## src/rtl/or_gate.sv

```systemverilog
// or_gate: bitwise two-input OR primitive with a clocked observation stage.
//
// The combinational path (out) does not depend on clk or rst_n. The observation
// stage registers a copy of out, records whether any bit was high, tracks which
// {inA[0], inB[0]} combinations have occurred, and counts high cycles with
// saturation.
//
// Ports:
//   clk        - system clock, registers update on the rising edge
//   rst_n      - synchronous active-low reset
//   inA, inB   - operands (WIDTH bits)
//   out        - combinational inA | inB
//   out_q      - registered copy of out (1-cycle latency)
//   any_q      - registered reduction-OR of out
//   combo_seen - sticky coverage, bit index {inA[0], inB[0]}
//   hi_count   - saturating count of cycles where any bit of out was high
module or_gate #(
  parameter int unsigned WIDTH = 1,
  parameter int unsigned CNT_W = 8
) (
  input  logic             clk,
  input  logic             rst_n,
  input  logic [WIDTH-1:0] inA,
  input  logic [WIDTH-1:0] inB,
  output logic [WIDTH-1:0] out,
  output logic [WIDTH-1:0] out_q,
  output logic             any_q,
  output logic [3:0]       combo_seen,
  output logic [CNT_W-1:0] hi_count
);

  logic [1:0]       combo_idx;
  logic             any_hi;
  logic             cnt_sat;
  logic [3:0]       combo_seen_d;
  logic [CNT_W-1:0] hi_count_d;

  // Kept as a continuous assign so it stays live with an idle clock and X reset.
  assign out = inA | inB;

  always_comb begin
    combo_idx    = {inA[0], inB[0]};
    any_hi       = |out;
    cnt_sat      = &hi_count;
    combo_seen_d = combo_seen | (4'b0001 << combo_idx);
    hi_count_d   = hi_count;
    // Hold at all-ones rather than wrapping.
    if (any_hi && !cnt_sat) begin
      hi_count_d = hi_count + CNT_W'(1);
    end
  end

  always_ff @(posedge clk) begin
    if (!rst_n) begin
      out_q      <= '0;
      any_q      <= 1'b0;
      combo_seen <= 4'b0000;
      hi_count   <= '0;
    end else begin
      out_q      <= out;
      any_q      <= any_hi;
      combo_seen <= combo_seen_d;
      hi_count   <= hi_count_d;
    end
  end

endmodule

```

## config.mk

```make
export PLATFORM = asap7
export DESIGN_NAME = or_gate
export DESIGN_NICKNAME = d
export VERILOG_FILES = /design/src/rtl/or_gate.sv
export SDC_FILE = /design/constraint.sdc
export NUM_CORES = 1
export LEC_CHECK = 0
export BUFFER_PORTS_ARGS = -buffer_cell BUFx2_ASAP7_75t_R
export CAP_MARGIN = 20
export CORE_MARGIN = 1
export CORE_UTILIZATION = 54
export CORNER = WC
export DETAILED_ROUTE_END_ITERATION = 7
export PLACE_DENSITY = 0.82
export SKIP_CTS_REPAIR_TIMING = 1
export SYNTH_ARGS = -nofsm -noshare
export SYNTH_HDL_FRONTEND = slang
export SYNTH_SLANG_ARGS = --single-unit
```

## constraint.sdc

```tcl
# times in ps, capacitances in fF
create_clock -name clk -period 460 [get_ports clk]
set_clock_uncertainty 10 [all_clocks]
set_input_delay 92 -clock clk [delete_from_list [all_inputs] [get_ports clk]]
set_output_delay 92 -clock clk [all_outputs]
set_load 1 [all_outputs]
```

==> impl_metrics.csv, run 1 <==
group,metric,value,unit
hold_path,min_delay_worst_endpoint,"combo_seen[0]",
job,maxCapViolCount,0,
detailed_routing,drt_iter0_markers,13,
clock_tree,htree_num_levels,1,
sta,drv_slew,0,
cells_and_area,finalNetCount,90,
cells_and_area,multi_input_area,3.73,um2
power,finalPower,0.0000501,W
sta,fin_crit_sh,73.8,%
detailed_routing,wl_m2,54,um
hold_path,hp-class,"input port to flop",
setup_path,slowest_delay,107,ps
setup_path,critical_path_class,"flop to primary output",
floorplan,rows,14,
sta,worst_pin_slew,91.0,ps
clock_tree,cts_tree,"done",
hold_path,holdCritStartpoint,"rst_n",
cells_and_area,antenna_cells,0,
synthesis,syn-instance-count,69,
sta,max_freq,2.95,GHz
detailed_routing,wl,140,um
synthesis,synth_xor_area_share,0,%
synthesis,syn_avg_cell_area,0.127,um2
global_routing,overflow,0,
setup_path,path_max_fanout,6,
setup_path,crit_path_start_kind,"flop",
sta,rsz0062_at_grt,"false",
clock_tree,clock-sinks,13,
setup_path,path_delay_family,"flip-flops",
clock_tree,clk_path_buf_depth,2,
clock_tree,cts_root_buf,"BUFx2",
floorplan,core,15.1,um2
sta,fin_ws,121,ps
power,ir_drop,1.16,mV
setup_path,crit_slowest_cell,"DFFHQNx1",
floorplan,initial_core_util,57.9,%
sta,setup_viol,0,
placement,hpwl,109,um
setup_path,reg2regPathDepth,3,
sta,max_slew_margin,71.6,%
synthesis,netlist_area,8.75,um2
global_routing,grt_pass1_vias,595,
setup_path,r2r_slack,134,ps
synthesis,seq_area_frac_synth,43.3,%
synthesis,synth_nets,73,
setup_path,setup.worst_path.end_class,"primary output",
setup_path,crit_chain,"INVx1 > BUFx2",
global_routing,grt_usage,5.42,%
setup_path,crit_required,358,ps
synthesis,synth_comb_area_leader,"compound AO/OA/AOI/OAI gates",
cells_and_area,final_common_cell,"BUFx2",
placement,place_congestion,0.489,
global_routing,grt_pass1_wl,242,um
sta,finalHoldWorstSlack,64.3,ps
floorplan,fp.dieH,6.02,um
detailed_routing,highest_layer,"M5",
setup_path,worst_ep_arrival_time,237,ps
cells_and_area,fillers,81,
global_routing,grt_max_degree,11,
detailed_routing,dr_wl_m3,65,um
power,powerDensity,4700,nW/um2
setup_path,r2r-start,"hi_count[0]",
synthesis,synth_simple_gate_area_share,18.0,%
detailed_routing,wl_per_cell,1.24,um
run_status,status,"finished clean",
setup_path,rr_endpoint,"hi_count[6]",
clock_tree,numCtsBuffers,3,
cells_and_area,final_cell_mix,"22 x BUFx2, 15 x INVx1, 13 x DFFHQNx1",
hold_path,holdPathStages,2,
placement,detailedPlace.worstSlack,122,ps
sta,hold_viol,0,
synthesis,synth.distinct_cells,19,
detailed_routing,route.m4.wl,13,um
synthesis,synthAdderAreaFrac,0,%
clock_tree,cts.clk_slew.worst_paths,35,ps
detailed_routing,vias_per_cell,5.33,
cells_and_area,fin_area,10.7,um2
synthesis,synth_compound_area_share,24.7,%
detailed_routing,ant_nets,0,
cells_and_area,drive_gt1_share,44.7,%
floorplan,die_x,6.02,um
sta,final.setup.tns,0,ps
detailed_routing,drc,0,
synthesis,synth-seq-cells,13,
clock_tree,clock_latency,60,ps
floorplan,pin_count,19,
sta,min_period,339,ps
synthesis,ys_warn_count,1,
power,p_leak,130,nW
setup_path,critPathBufInv,2,
cells_and_area,syn2layout_area_growth,21.8,%
cells_and_area,register_area,3.79,um2
placement,port_buffers,18,
floorplan,die-area,36.3,um2
detailed_routing,dr.pass1.iters,3,
detailed_routing,num_vias,602,
placement,place_area,10.4,um2
==> layer usage <==
| layer | track usage (%) | vias up |
|---|---|---|
| M7 | 0 | - |
| M6 | 0 | 0 |
| M5 | 2.82 | 0 |
| M4 | 2.98 | 14 |
| M3 | 10.5 | 33 |
| M2 | 10.4 | 302 |
| M1 | - | 253 |
==> cell families (layout without fill, tap and decap cells) <==
logic type      count (synthesis)  after routing
buf+inv                        22             38
compound gates                 18             18
flops                          13             13
simple gates                   16             16
==> Yosys cell counts <==
master | count | area, um2
NOR2x1 | 2 | 0.175
AOI211x1 | 1 | 0.175
NOR2x2 | 1 | 0.146
OA21x2 | 6 | 0.612
NOR3x1 | 1 | 0.160
BUFx2 | 5 | 0.365
BUFx6f | 1 | 0.146
OR2x2 | 1 | 0.0875
INVx2 | 1 | 0.0583
AND3x1 | 1 | 0.0875
OR4x1 | 3 | 0.306
OAI21x1 | 3 | 0.350
INVx1 | 15 | 0.656
OR3x1 | 3 | 0.262
DFFHQNx1 | 13 | 3.79
AOI221x1 | 2 | 0.408
AO21x1 | 3 | 0.262
AND2x2 | 4 | 0.350
OA211x2 | 3 | 0.350
==> report_power, final <==
part / switching (W) / total, W / internal (W) / leakage [nW]
Sequential: 0.000000746 / 0.0000283 / 0.0000275 / 35.1
Clock: 0.00000806 / 0.0000149 / 0.00000685 / 3.77
Combinational: 0.00000327 / 0.00000685 / 0.00000349 / 91.2
Total: 0.0000121 / 0.0000501 / 0.0000379 / 130
==> worst max path at each step <==
stage,start,to,slack (ps),depth (start not counted)
after floorplan,hi_count[2],hi_count[1],138,5
after global placement,inB,out,124,4
after detailed placement,inB,out,122,4
after CTS,hi_count[4],hi_count[4],119,2
after global routing,hi_count[4],hi_count[4],112,2
final,hi_count[4],hi_count[4],121,2
==> registers in the layout (all words and copies together) (netlist names) <==
signal and flops:
any_q 1, hi_count 8, combo_seen 4
==> area by class of cell <==
cell class,instances,area share (%)
clock buffers,4,2.74
repair buffers,18,12.3
multi-input cells,34,35.0
flip-flops and latches,13,35.6
well taps,28,7.66
inverters,16,6.70
==> stage by stage <==
stage	util, %	std cells
3_5_place_dp	68.6	109
5_1_grt	70.6	113
6_report	70.6	113
4_1_cts	70.6	113
3_3_place_gp	68.6	109
2_1_floorplan	-	69
(Power assumes the default switching activity.)
==> run 2: changes to the inputs <==
- CORE_UTILIZATION: 54 -> 50
- PLACE_DENSITY: 0.82 -> 0.77
- clock period: 460 -> 330 ps (I/O delays scaled with it)
==> impl_metrics.csv, run 2 (same netlist as run 1, synthesis figures left out) <==
group,metric,value,unit
sta,drv_slew,0,
detailed_routing,vias_per_cell,5.31,
cells_and_area,drive_gt1_share,50.5,%
detailed_routing,num_vias,653,
sta,final.setup.tns,0,ps
sta,max_slew_margin,72.5,%
global_routing,grt_pass1_vias,634,
sta,max_freq,3.15,GHz
global_routing,grt_usage,5.38,%
global_routing,grt_pass1_wl,244,um
global_routing,grt_max_degree,11,
detailed_routing,wl,152,um
cells_and_area,regMostFlops,"hi_count",
cells_and_area,final_cell_mix,"28 x BUFx2, 14 x INVx1, 13 x DFFHQNx1",
clock_tree,numCtsBuffers,3,
clock_tree,cts_tree,"done",
floorplan,initial_core_util,52.6,%
detailed_routing,wl_per_cell,1.24,um
setup_path,setup.worst_path.end_class,"primary output",
setup_path,critical_path_class,"flop to primary output",
detailed_routing,wl_m2,54,um
power,ir_drop,1.80,mV
cells_and_area,syn2layout_area_growth,29.7,%
setup_path,crit_required,254,ps
global_routing,use_m4,3.16,%
setup_path,worst_ep_arrival_time,241,ps
clock_tree,clock_latency,61,ps
setup_path,slowest_delay,86,ps
sta,fin_crit_sh,96.2,%
sta,min_period,317,ps
floorplan,rows,15,
power,powerDensity,6260,nW/um2
global_routing,grt_util_m2,9.55,%
detailed_routing,drt_iter0_markers,5,
sta,rsz0062_at_grt,"false",
cells_and_area,largest_reg_flops,8,
sta,hold_viol,0,
hold_path,hp-class,"input port to flop",
floorplan,die_x,6.18,um
floorplan,fp.dieH,6.18,um
setup_path,path_delay_family,"buffers and inverters",
detailed_routing,dr.pass1.iters,2,
floorplan,die-area,38.2,um2
power,p_leak,143,nW
setup_path,path_max_fanout,5,
global_routing,m3_usage,10.6,%
power,finalPower,0.0000710,W
detailed_routing,ant_nets,0,
run_status,status,"finished clean",
setup_path,crit_chain,"BUFx3 > INVx1 > BUFx2",
floorplan,core,16.6,um2
detailed_routing,route.m4.wl,16,um
clock_tree,clk_path_buf_depth,2,
setup_path,crit_path_start_kind,"flop",
global_routing,overflow,0,
detailed_routing,drc,0,
sta,setup_viol,0,
cells_and_area,final_common_cell,"BUFx2",
job,maxCapViolCount,0,
cells_and_area,antenna_cells,0,
placement,place_congestion,0.486,
clock_tree,cts.clk_slew.worst_paths,38,ps
cells_and_area,fillers,99,
floorplan,pin_count,19,
global_routing,top_usage_layer,"M3",
clock_tree,cts_root_buf,"BUFx2",
setup_path,crit_slowest_cell,"DFFHQNx1",
detailed_routing,dr_wl_m3,72,um
clock_tree,clock-sinks,13,
placement,hpwl,121,um
cells_and_area,reg_top3,"hi_count: 8 flops, combo_seen: 4 flops, any_q: 1 flops",
sta,worst_pin_slew,88.0,ps
clock_tree,htree_num_levels,1,
cells_and_area,finalNetCount,98,
setup_path,critPathBufInv,3,
placement,port_buffers,18,
[run 2: changes by cell type in the layout (fill, tap and decap cells not counted), sizes merged]
cell	delta
BUF	+8
[run 2: path summary, 6_finish.rpt]
| path | from | slack (ps) | endpoint | depth (start not counted) |
|---|---|---|---|---|
| hold reg to reg | hi_count[7] | 88 | hi_count[6] | 1 |
| setup reg to reg | hi_count[3] | 22 | hi_count[6] | 3 |
| setup / recovery | hi_count[4] | 13 | hi_count[4] | 3 |
| hold / removal | rst_n | 36 | combo_seen[0] | 2 |
[run 2: area by class of cell]
type / instances / area [um2] / area share, %
sequential: 13 / 3.79 / 33.4
tap: 30 / 0.875 / 7.71
inverter: 16 / 0.729 / 6.43
timing repair buffer: 26 / 1.92 / 17.0
multi-input combinational: 34 / 3.73 / 32.9
clock buffer: 4 / 0.292 / 2.57
[run 2: routing by layer]
metal  vias to the layer above  part of all wire, %
M3                          33                   47
M6                           0                    0
M2                         339                   36
M4                          12                   11
M7                           -                    0
M1                         269                    -
M5                           0                  5.3
[run 2: report_power, final]
group	switching [W]	leakage [nW]	total, W	internal, W
clock network	0.0000116	3.77	0.0000212	0.00000955
logic	0.00000521	104	0.0000108	0.00000548
registers	0.000000647	35.1	0.0000390	0.0000384
total	0.0000175	143	0.0000710	0.0000534
[run 2: stage by stage]
stage	utilization [%]	instance area [um2]	hold WS [ps]	setup slack (ps)	instances
floorplan	-	8.75	77.3	7.51	69
global placement	65.8	10.9	86.2	35.1	118
detailed placement	65.8	10.9	88.5	27.7	118
CTS	67.5	11.2	36.3	4.22	122
global route	68.2	11.3	33.9	1.76	123
finish	68.2	11.3	35.8	12.6	123
==> run 3: changes to the inputs <==
--- a/config.mk
+++ b/config.mk
@@ -12,4 +12,5 @@
 export CORNER = WC
 export DETAILED_ROUTE_END_ITERATION = 7
+export GPL_TIMING_DRIVEN = 0
 export PLACE_DENSITY = 0.77
 export SKIP_CTS_REPAIR_TIMING = 1
--- a/constraint.sdc
+++ b/constraint.sdc
@@ -4,3 +4,3 @@
 set_input_delay 66 -clock clk [delete_from_list [all_inputs] [get_ports clk]]
 set_output_delay 66 -clock clk [all_outputs]
-set_load 1 [all_outputs]
+set_load 2 [all_outputs]
==> impl_metrics.csv, run 3 (same netlist as run 1, synthesis figures left out) <==
group,metric,value,unit
global_routing,grt_pass1_vias,600,
power,ir_drop,1.90,mV
cells_and_area,reg_top3,"hi_count: 8 flops, combo_seen: 4 flops, any_q: 1 flops",
cells_and_area,largest_reg_flops,8,
detailed_routing,ant_nets,0,
clock_tree,cts_tree,"done",
hold_path,hp-class,"input port to flop",
placement,port_buffers,17,
setup_path,setup.worst_path.end_class,"flop",
power,p_leak,147,nW
clock_tree,clk_path_buf_depth,2,
cells_and_area,antenna_cells,0,
sta,drv_slew,0,
floorplan,die_x,6.18,um
clock_tree,htree_num_levels,1,
hold_path,holdCritStartpoint,"rst_n",
placement,place_congestion,0.491,
sta,setup_viol,0,
placement,hpwl,108,um
sta,min_period,325,ps
detailed_routing,drc,0,
power,powerDensity,6260,nW/um2
setup_path,critical_path_class,"flop to flop",
cells_and_area,syn2layout_area_growth,31.8,%
detailed_routing,wl,152,um
detailed_routing,wl_per_cell,1.22,um
setup_path,r2r-start,"hi_count[0]",
setup_path,crit_path_start_kind,"flop",
detailed_routing,vias_per_cell,5.06,
job,maxCapViolCount,0,
cells_and_area,utilization,69.4,%
sta,max_freq,3.08,GHz
run_status,status,"finished clean",
setup_path,crit_required,363,ps
floorplan,core,16.6,um2
cells_and_area,final_common_cell,"BUFx2",
cells_and_area,finalNetCount,100,
sta,finalHoldWorstSlack,38.1,ps
global_routing,grt_max_degree,11,
sta,fin_crit_sh,98.4,%
cells_and_area,drive_gt1_share,50.5,%
setup_path,slowest_delay,100,ps
detailed_routing,num_vias,632,
floorplan,rows,15,
floorplan,pin_count,19,
cells_and_area,regMostFlops,"hi_count",
clock_tree,clock_latency,61,ps
sta,worst_pin_slew,70.0,ps
cells_and_area,final_cell_mix,"30 x BUFx2, 15 x INVx1, 13 x DFFHQNx1",
detailed_routing,dr.pass1.iters,2,
setup_path,worst_ep_arrival_time,358,ps
detailed_routing,drt_iter0_markers,3,
setup_path,path_max_fanout,7,
global_routing,overflow,0,
setup_path,startpoint,"hi_count[0]",
clock_tree,numCtsBuffers,3,
floorplan,fp.dieH,6.18,um
clock_tree,cts.clk_slew.worst_paths,37,ps
clock_tree,cts_root_buf,"BUFx2",
sta,rsz0062_at_grt,"true",
sta,max_slew_margin,78.1,%
setup_path,crit_chain,"OR4x1 > BUFx6f > BUFx2 > NOR3x1 > OA21x2",
clock_tree,clock-sinks,13,
global_routing,grt_usage,5.20,%
floorplan,die-area,38.2,um2
global_routing,grt_pass1_wl,233,um
sta,hold_viol,0,
setup_path,crit_slowest_cell,"DFFHQNx1",
floorplan,initial_core_util,52.6,%
## run 3: cell types whose count changed in the layout (fill, tap and decap cells not counted), sizes merged
cell and change:
BUF +2
## run 3: routing by layer
metal,part of all wire (%),wire length (um),vias to the layer above,GRT usage [%]
M7,0,0,-,0
M6,0,0,0,0
M5,6.6,10,0,3.84
M4,9.2,14,13,3.04
M3,41,63,32,8.39
M2,41,63,314,10.8
M1,-,-,273,-
## run 3: power breakdown
group	switching [W]	total [W]	leakage [nW]	internal [W]
combinational	0.00000567	0.0000115	108	0.00000572
sequential	0.000000950	0.0000393	35.1	0.0000384
clock	0.0000118	0.0000213	3.77	0.00000956
## run 3: layout make-up
| class | instances | area (um2) |
|---|---|---|
| fill | 73 | 5.09 |
| inverter | 16 | 0.714 |
| multi-input combinational | 34 | 3.73 |
| clock buffer | 4 | 0.292 |
| sequential | 13 | 3.79 |
| buffer | 3 | 0.292 |
| tap | 30 | 0.875 |
| timing repair buffer | 25 | 1.84 |
## run 3: worst paths after layout
check,end,slack (ps),cells past startpoint
min reg2reg,combo_seen[2],87,2
max,hi_count[7],5,5
min,hi_count[7],38,2
max reg2reg,hi_count[7],5,5
## run 3: stage by stage
step / setup WS, ps / setup TNS [ps] / instance area, um2 / total power (W) / cells
finish: 5.13 / 0 / 11.5 / 0.0000722 / 125
global route: -5.61 / -8.06 / 11.5 / 0.0000743 / 125
CTS: -3.76 / -8.61 / 11.2 / 0.0000721 / 120
detailed placement: -4.80 / -12.8 / 10.9 / 0.0000518 / 116
global placement: -2.62 / -6.52 / 10.9 / 0.0000516 / 116
floorplan: 7.51 / 0 / 8.75 / 0.0000484 / 69
## run 3: critical path, delay by kind of cell, from the launching register on
kind	cells	cell delay (ps)
buf+inv	2	65
simple gates	2	94
compound gates	1	38
flops	1	100
